--- config.mk ---
export PLATFORM = asap7
export DESIGN_NAME = control_lectura_gray
export DESIGN_NICKNAME = d
export VERILOG_FILES = /design/src/rtl/gray_pkg.sv /design/src/rtl/decodificador_gray.sv /design/src/rtl/control_lectura_gray.sv
export SDC_FILE = /design/constraint.sdc
export NUM_CORES = 1
export LEC_CHECK = 0
export BUFFER_PORTS_ARGS = -buffer_cell BUFx2_ASAP7_75t_R
export CAP_MARGIN = 20
export CORE_MARGIN = 1
export CORE_UTILIZATION = 52
export CORNER = WC
export CTS_BUF_LIST = BUFx16f_ASAP7_75t_R
export CTS_CLUSTER_SIZE = 16
export DETAILED_ROUTE_END_ITERATION = 8
export GPL_TIMING_DRIVEN = 0
export PLACE_DENSITY = 0.81
export SYNTH_ARGS = -nofsm -noshare
export SYNTH_HDL_FRONTEND = slang
export SYNTH_SLANG_ARGS = --single-unit
--- constraint.sdc ---
# times in ps, capacitances in fF
create_clock -name clk -period 365 [get_ports clk]
set_input_delay 109.5 -clock clk [delete_from_list [all_inputs] [get_ports clk]]
set_output_delay 109.5 -clock clk [all_outputs]
set_load 1 [all_outputs]
--- src/rtl/gray_pkg.sv ---
// Shared definitions for the Gray-code reader path.
// FSM encodings and the supported word width.
package gray_pkg;

    localparam int GRAY_W = 4;

    localparam logic [1:0] IDLE    = 2'd0;
    localparam logic [1:0] SETTLE  = 2'd1;
    localparam logic [1:0] DECODE  = 2'd2;
    localparam logic [1:0] PRESENT = 2'd3;

    typedef enum logic [1:0] {
        S_IDLE    = IDLE,
        S_SETTLE  = SETTLE,
        S_DECODE  = DECODE,
        S_PRESENT = PRESENT
    } state_t;

endpackage

--- src/rtl/decodificador_gray.sv ---
// Combinational Gray-to-binary decoder.
// Each binary bit is the XOR of all Gray bits at or above it.
module decodificador_gray
    import gray_pkg::*;
#(
    parameter int WIDTH = GRAY_W
) (
    input  logic [WIDTH-1:0] gray,
    output logic [WIDTH-1:0] bin
);

    for (genvar i = 0; i < WIDTH; i++) begin : g_bit
        assign bin[i] = ^gray[WIDTH-1:i];
    end

endmodule

--- src/rtl/control_lectura_gray.sv ---
// Gray switch reader: synchronize, debounce, decode, check step legality,
// and hand the result downstream over valid/ready.
module control_lectura_gray
    import gray_pkg::*;
#(
    parameter int WIDTH         = GRAY_W,
    parameter int STABLE_CYCLES = 16
) (
    input  logic             clk,
    input  logic             rst,
    input  logic [WIDTH-1:0] gray_in,
    input  logic             enable,
    input  logic             ready_in,
    output logic [WIDTH-1:0] bin_out,
    output logic             valid_out,
    output logic             step_err,
    output logic             busy
);

    localparam int CW = $clog2(STABLE_CYCLES);
    localparam logic [CW-1:0] CNT_MAX = CW'(STABLE_CYCLES - 1);

    state_t state_q, state_d;

    logic [WIDTH-1:0] sync1_q, sync1_d;
    logic [WIDTH-1:0] sync_q, sync_d;
    logic [WIDTH-1:0] cand_q, cand_d;
    logic [WIDTH-1:0] last_acc_q, last_acc_d;
    logic [CW-1:0]    cnt_q, cnt_d;
    logic [WIDTH-1:0] bin_q, bin_d;
    logic             step_err_q, step_err_d;
    logic             valid_q, valid_d;
    logic             busy_q, busy_d;
    logic [WIDTH-1:0] dec_bin;

    decodificador_gray #(
        .WIDTH(WIDTH)
    ) u_dec (
        .gray(cand_q),
        .bin (dec_bin)
    );

    function automatic int unsigned popcnt(input logic [WIDTH-1:0] v);
        int unsigned n;
        n = 0;
        for (int i = 0; i < WIDTH; i++) begin
            n = n + 32'(v[i]);
        end
        return n;
    endfunction

    always_comb begin
        sync1_d    = gray_in;
        sync_d     = sync1_q;
        state_d    = state_q;
        cand_d     = cand_q;
        cnt_d      = cnt_q;
        last_acc_d = last_acc_q;
        bin_d      = bin_q;
        step_err_d = step_err_q;

        unique case (state_q)
            S_IDLE: begin
                if (enable && (sync_q != last_acc_q)) begin
                    state_d = S_SETTLE;
                    cand_d  = sync_q;
                    cnt_d   = '0;
                end
            end
            S_SETTLE: begin
                if (!enable) begin
                    state_d = S_IDLE;
                end else if (sync_q != cand_q) begin
                    // Bounce: restart the stability window on the new code
                    cand_d = sync_q;
                    cnt_d  = '0;
                end else if (cnt_q == CNT_MAX) begin
                    state_d = S_DECODE;
                end else begin
                    cnt_d = cnt_q + 1'b1;
                end
            end
            S_DECODE: begin
                bin_d      = dec_bin;
                step_err_d = (popcnt(cand_q ^ last_acc_q) != 1);
                last_acc_d = cand_q;
                state_d    = S_PRESENT;
            end
            S_PRESENT: begin
                if (ready_in) begin
                    state_d = S_IDLE;
                end
            end
            default: state_d = S_IDLE;
        endcase

        // Status flags track the next state so they line up with it
        valid_d = (state_d == S_PRESENT);
        busy_d  = (state_d != S_IDLE);
    end

    always_ff @(posedge clk) begin
        if (rst) begin
            state_q    <= S_IDLE;
            sync1_q    <= '0;
            sync_q     <= '0;
            cand_q     <= '0;
            cnt_q      <= '0;
            last_acc_q <= '0;
            bin_q      <= '0;
            step_err_q <= 1'b0;
            valid_q    <= 1'b0;
            busy_q     <= 1'b0;
        end else begin
            state_q    <= state_d;
            sync1_q    <= sync1_d;
            sync_q     <= sync_d;
            cand_q     <= cand_d;
            cnt_q      <= cnt_d;
            last_acc_q <= last_acc_d;
            bin_q      <= bin_d;
            step_err_q <= step_err_d;
            valid_q    <= valid_d;
            busy_q     <= busy_d;
        end
    end

    assign bin_out   = bin_q;
    assign step_err  = step_err_q;
    assign valid_out = valid_q;
    assign busy      = busy_q;

endmodule

==> results of run 1 <==
[logic make-up (layout without fill, tap and decap cells)]
group,after synthesis,count (layout),synth area share (%)
fa+ha+maj,1,1,1.00
buf+inv,38,72,11.9
compound gates,26,26,14.6
simple gates,44,44,20.0
xor+xnor,16,16,12.6
flops,28,28,40.0
[power by group through the flow]
stage               clock network (mW)  logic [mW]  registers [mW]
floorplan                            0      0.0264          0.0793
global placement                     0      0.0294          0.0796
detailed placement                   0      0.0298          0.0797
CTS                             0.0705      0.0317          0.0772
global route                    0.0726      0.0361          0.0773
finish                          0.0696      0.0349          0.0772
[worst max-delay path by stage]
| stage | from | endpoint | slack (ps) | depth (start not counted) |
|---|---|---|---|---|
| after floorplan | sync_q[2]$_SDFF_PP0_ | cand_q[0]$_SDFFE_PP0P_ | -51 | 7 |
| after global placement | sync_q[2]$_SDFF_PP0_ | cand_q[1]$_SDFFE_PP0P_ | -63 | 7 |
| after detailed placement | sync_q[2]$_SDFF_PP0_ | cand_q[0]$_SDFFE_PP0P_ | -68 | 7 |
| after CTS | cand_q[3]$_SDFFE_PP0P_ | step_err$_SDFFE_PP0P_ | -54 | 6 |
| after global routing | last_acc_q[1]$_SDFFE_PP0P_ | step_err$_SDFFE_PP0P_ | -61 | 6 |
| final | last_acc_q[1]$_SDFFE_PP0P_ | cnt_q[0]$_SDFFE_PP0P_ | -54 | 6 |
[metal layers]
layer  vias to the layer above  wire (um)
M7                           -          0
M6                           0          0
M5                           0          6
M4                           9         28
M3                          69        178
M2                         763        128
M1                         552          -
[cell usage after synthesis (all sizes together)]
cell type / count / area share, %
OAI21: 4 / 2.3
INV: 19 / 4.1
XNOR2: 8 / 6.3
AOI211: 1 / 0.86
AND2: 9 / 3.9
AO21: 5 / 2.1
OR5: 2 / 1.1
OA211: 15 / 8.6
AO221: 1 / 0.71
AND4: 1 / 0.50
OR4: 5 / 2.5
AND3: 1 / 0.43
FA: 1 / 1.0
OR3: 3 / 1.3
BUF: 19 / 7.8
OR2: 3 / 1.7
NOR2: 7 / 3.0
NAND2: 13 / 5.6
DFFHQN: 28 / 40
XOR2: 8 / 6.3
[critical path, cell delays in order, from the launching register on]
cell	delay, ps
DFFHQNx1	96
XOR2x2	55
OR5x1	82
BUFx3	35
OA211x2	61
OR3x1	53
OAI21x1	14
[registers in the layout, indices dropped and copies added, names as in the netlist]
signal,count
bin_out,3
busy,1
cand_q,4
cnt_q,4
last_acc_q,4
state_q,2
step_err,1
sync1_q,4
sync_q,4
valid_out,1
[timing repair]
item | 4_1_cts | 5_1_grt
pin swaps | 18 | 19
setup buffers | 17 | 6
endpoints found under the setup margin | 11 | 17
hold buffers | 0 | 0
gates resized for setup | 3 | 13
cloned | 1 | 0
[area by class of cell]
type / instances / area share, %
multi-input combinational: 87 / 39.6
sequential: 28 / 32.3
timing repair buffer: 37 / 11.8
tap: 44 / 5.07
buffer: 12 / 3.86
clock buffer: 3 / 3.81
inverter: 19 / 3.34
clock inverter: 1 / 0.231
[stage by stage]
step	instances	hold WS, ps
2_1_floorplan	153	71.7
3_3_place_gp	211	71.8
3_5_place_dp	211	72.7
4_1_cts	228	72.9
5_1_grt	231	74.1
6_report	231	72.4
==> results.py, run 1 <==
metrics = {
    "final_layout": {
        "n_fill_cell": 155,
        "layout_commonest_cell": "BUFx2",
        "final_core_util_pct": 68.5,
        "multi_input_area_sq_um": 10.0,
        "mostFrequentLayoutCells": "BUFx2 (34), DFFHQNx1 (28), INVx1 (18)",
        "nets": 197,
        "area_delta_synth_final_pct": 23.9,
        "final-seq-area_sq_um": 8.16,
        "diodes": 0,
        "stdcell_area_sq_um": 25.3,
        "drive_above_1_share_pct": 53.5,
    },
    "grt": {
        "grt_pass1_vias": 1266,
        "m4_usage_pct": 1.97,
        "grt_overflow": 0,
        "grt_use_total_pct": 6.53,
        "grt_pass1_wl_um": 554,
        "grt_busiest_layer": "M2",
        "grt_util_m2_pct": 13.8,
        "grtUsagem3_pct": 13.6,
        "grt_max_degree": 16,
    },
    "critical_path": {
        "r2r_start": "last_acc_q[1]$_SDFFE_PP0P_",
        "reg2reg_depth": 6,
        "timing.rr.end": "cnt_q[0]$_SDFFE_PP0P_",
        "crit_path_end_kind": "flip-flop",
        "rrSetupSlack_ps": -54,
        "critical_path.max_fanout": 3,
        "path_class": "flip-flop to flip-flop",
        "worstPathArrival_ps": 448,
        "start_kind": "flip-flop",
        "cp.required_ps": 395,
    },
    "hold_path": {
        "min_delay_worst_endpoint": "sync_q[2]$_SDFF_PP0_",
        "min-delay-start": "sync1_q[2]$_SDFF_PP0_",
        "hold_class": "flip-flop to flip-flop",
        "holdPathStages": 1,
    },
    "status": {
        "failed_checks": "negative setup slack",
        "status": "finished with violations",
    },
    "power_and_ir_drop": {
        "swShare_pct": 22.2,
        "irDropWorstVdd_v": 0.00318,
        "switchingPower_mw": 0.0403,
        "leakage_nw": 350,
        "power_mw": 0.182,
        "p_seq_share_pct": 42.5,
        "p_clk_share_pct": 38.3,
        "internal_power_mw": 0.141,
        "powerDensity_nw_per_um2": 7190,
        "p_comb_share_pct": 19.2,
    },
    "synth": {
        "netlist_area_sq_um": 20.4,
        "synth_warnings": 1,
        "synth_area_per_cell_sq_um": 0.133,
        "synth_fp_nets": 162,
        "ys_ff_latch": 28,
        "netlist_instances": 153,
        "netlist-cell-type-count": 23,
        "ys_seq_area_share_pct": 40.0,
    },
    "drt": {
        "post_drt_wl_per_cell_um": 1.48,
        "drtAntennaViolNets": 0,
        "postRouteWirelength_um": 341,
        "drt_iter0_markers": 34,
        "drt-vias-per-instance": 6.03,
        "firstDrtPassIters": 4,
        "vias": 1393,
        "drc": 0,
    },
    "clocking": {
        "htreeDepth": 1,
        "insertion_delay_ps": 52,
        "cts_tree": "done",
        "cts.path.max_buffers": 2,
        "numClockSinks": 28,
        "clk_pin_slew_ps": 17,
        "clk_root_buffer_cell": "BUFx16f",
        "cts_buffers": 3,
    },
    "timing": {
        "slew_headroom_pct": 70.8,
        "period_share_pct": 115,
        "finalSetupTns_ps": -471,
        "fin_crit_ps": 419,
        "rsz0062_at_grt": "yes",
        "max_freq_mhz": 2390,
        "final-hold-violation-count": 0,
        "tightest_slew_ps": 93.4,
        "slew_viol_final": 0,
        "finClkSkew_ps": 2.68,
        "layout_setup_ws_ps": -53.5,
        "setup_viol": 11,
    },
    "floorplanning": {
        "io_pins": 15,
        "start_util_pct": 55.3,
        "fp.dieW_um": 8.27,
        "core_sq_um": 36.9,
        "die_h_um": 8.27,
        "rows": 22,
        "die_area_sq_um": 68.3,
    },
    "placed_design": {
        "io_buffer_count": 14,
        "place_congestion": 0.501,
        "dp_slack_ps": -68.3,
        "hpwl_um": 232,
        "placed_cell_area_sq_um": 22.7,
    },
    "run": {
        "drv_cap": 0,
    },
}
Power figures use the tool's default switching activity.
==> inputs of run 2 (changes only) <==
--- a/config.mk
+++ b/config.mk
@@ -14,6 +14,7 @@
 export CTS_CLUSTER_SIZE = 16
 export DETAILED_ROUTE_END_ITERATION = 8
 export GPL_TIMING_DRIVEN = 0
+export MAX_ROUTING_LAYER = M5
 export PLACE_DENSITY = 0.81
 export SYNTH_ARGS = -nofsm -noshare
 export SYNTH_HDL_FRONTEND = slang
==> run 2 against run 1 <==
Net effect:
- the flow still finishes with violations (negative setup slack)
- critical path depth unchanged
- power decreased by 1.1%
- core utilization decreased by 1.2 points
- count of clock-buffer cells in the layout unchanged
- fmax increased by 0.13%
- cell count decreased by 0.87%
- clock power about the same
- clock skew increased by 0.89 ps
- worst hold slack got worse by 0.087 ps
- global-route usage increased by 1.9 points
- via count decreased by 4.8%
==> results.py, run 2 (same netlist as run 1, synthesis figures left out) <==
metrics = {
    "grt": {
        "grt_pass1_vias": 1264,
        "grt_pass1_wl_um": 550,
        "grt_max_degree": 16,
        "grt_overflow": 0,
        "grt_use_total_pct": 8.42,
    },
    "final_layout": {
        "stdcell_area_sq_um": 24.8,
        "n_fill_cell": 170,
        "mostFrequentLayoutCells": "BUFx2 (35), DFFHQNx1 (28), INVx1 (18)",
        "layout_commonest_cell": "BUFx2",
        "nets": 195,
        "area_delta_synth_final_pct": 21.6,
        "diodes": 0,
        "drive_above_1_share_pct": 51.9,
        "final_core_util_pct": 67.3,
    },
    "hold_path": {
        "min-delay-start": "sync1_q[0]$_SDFF_PP0_",
        "hold_class": "flip-flop to flip-flop",
        "holdPathStages": 1,
        "min_delay_worst_endpoint": "sync_q[0]$_SDFF_PP0_",
    },
    "drt": {
        "drt-vias-per-instance": 5.79,
        "drt_iter0_markers": 40,
        "drtAntennaViolNets": 0,
        "drc": 0,
        "vias": 1326,
        "postRouteWirelength_um": 330,
        "post_drt_wl_per_cell_um": 1.44,
        "firstDrtPassIters": 3,
    },
    "critical_path": {
        "rrSetupSlack_ps": -53,
        "reg2reg_depth": 6,
        "crit_path_end_kind": "flip-flop",
        "path_class": "flip-flop to flip-flop",
        "r2r_start": "last_acc_q[1]$_SDFFE_PP0P_",
        "timing.rr.end": "step_err$_SDFFE_PP0P_",
        "start_kind": "flip-flop",
        "cp.required_ps": 398,
        "worstPathArrival_ps": 451,
        "startpoint": "last_acc_q[1]$_SDFFE_PP0P_",
        "critical_path.max_fanout": 3,
    },
    "placed_design": {
        "placed_cell_area_sq_um": 22.7,
        "hpwl_um": 232,
        "io_buffer_count": 14,
        "place_congestion": 0.545,
        "dp_slack_ps": -68.4,
    },
    "floorplanning": {
        "start_util_pct": 55.3,
        "die_area_sq_um": 68.3,
        "core_sq_um": 36.9,
        "die_h_um": 8.27,
        "io_pins": 15,
        "rows": 22,
        "fp.dieW_um": 8.27,
    },
    "timing": {
        "tightest_slew_ps": 93.9,
        "final-hold-violation-count": 0,
        "setup_viol": 10,
        "slew_viol_final": 0,
        "fin_crit_ps": 418,
        "period_share_pct": 115,
        "slew_headroom_pct": 70.7,
        "rsz0062_at_grt": "yes",
        "finClkSkew_ps": 3.57,
        "max_freq_mhz": 2390,
        "holdWs_ps": 72.3,
        "layout_setup_ws_ps": -53.0,
    },
    "clocking": {
        "cts.path.max_buffers": 2,
        "cts_buffers": 3,
        "numClockSinks": 28,
        "htreeDepth": 1,
        "clk_root_buffer_cell": "BUFx16f",
        "ctsHoldBuffers": 0,
        "insertion_delay_ps": 53,
        "cts_tree": "done",
        "clk_pin_slew_ps": 18,
    },
    "power_and_ir_drop": {
        "powerDensity_nw_per_um2": 7240,
        "irDropWorstVdd_v": 0.00310,
        "power_mw": 0.180,
        "leakage_nw": 336,
    },
    "status": {
        "failed_checks": "negative setup slack",
        "status": "finished with violations",
    },
    "run": {
        "drv_cap": 0,
    },
}
## run 2: changes by cell type in the layout (fill, tap and decap cells not counted), sizes merged
cell,change
BUF,-3
OA211,+1
## run 2: power by group
group          leakage (nW)  internal, mW  switching [mW]  total, mW
Sequential             73.7        0.0752         0.00182     0.0771
Combinational           240        0.0195          0.0137     0.0334
Clock                  21.9        0.0451          0.0242     0.0693
Total                   336         0.140          0.0397      0.180
## run 2: through the flow
stage	cells	TNS, ps
6_report	229	-343
3_5_place_dp	211	-490
2_1_floorplan	153	-325
5_1_grt	229	-411
4_1_cts	226	-344
3_3_place_gp	211	-445
## run 2: how the worst max path moves through the flow
stage / end / slack (ps) / depth (start not counted)
2_1_floorplan: cand_q[0]$_SDFFE_PP0P_ / -51 / 7
3_3_place_gp: cand_q[1]$_SDFFE_PP0P_ / -64 / 7
3_5_place_dp: cand_q[0]$_SDFFE_PP0P_ / -68 / 7
4_1_cts: step_err$_SDFFE_PP0P_ / -53 / 6
5_1_grt: step_err$_SDFFE_PP0P_ / -65 / 6
6_report: step_err$_SDFFE_PP0P_ / -53 / 6
## run 2: worst max-delay path, cell delays in order (launching register included)
cell and delay (ps):
DFFHQNx1 96, XNOR2x2 69, FAx1 69, XNOR2x2 53, XNOR2x2 53, AO221x1 44
INVx1 15
## run 2: routing by layer
layer | vias up | global-route usage (%) | wire length, um
M7 | - | - | 0
M6 | 0 | - | 0
M5 | 0 | 2.19 | 6
M4 | 7 | 1.78 | 26
M3 | 62 | 13.6 | 168
M2 | 706 | 13.7 | 129
M1 | 551 | - | -
## run 2: layout make-up
| type | instances | area, sq um | share of cell area (%) |
|---|---|---|---|
| Sequential cell | 28 | 8.16 | 32.9 |
| Tap cell | 44 | 1.28 | 5.17 |
| Inverter | 19 | 0.846 | 3.41 |
| Buffer | 10 | 0.729 | 2.94 |
| Clock inverter | 1 | 0.0583 | 0.235 |
| Clock buffer | 3 | 0.962 | 3.88 |
| Timing Repair Buffer | 36 | 2.78 | 11.2 |
| Multi-Input combinational cell | 88 | 10.0 | 40.3 |
## run 2: repair_timing
item,4_1_cts,5_1_grt
resized for setup,2,6
gates cloned,1,0
endpoints found under the setup margin,11,17
setup buffers,17,5
pin swaps,21,18
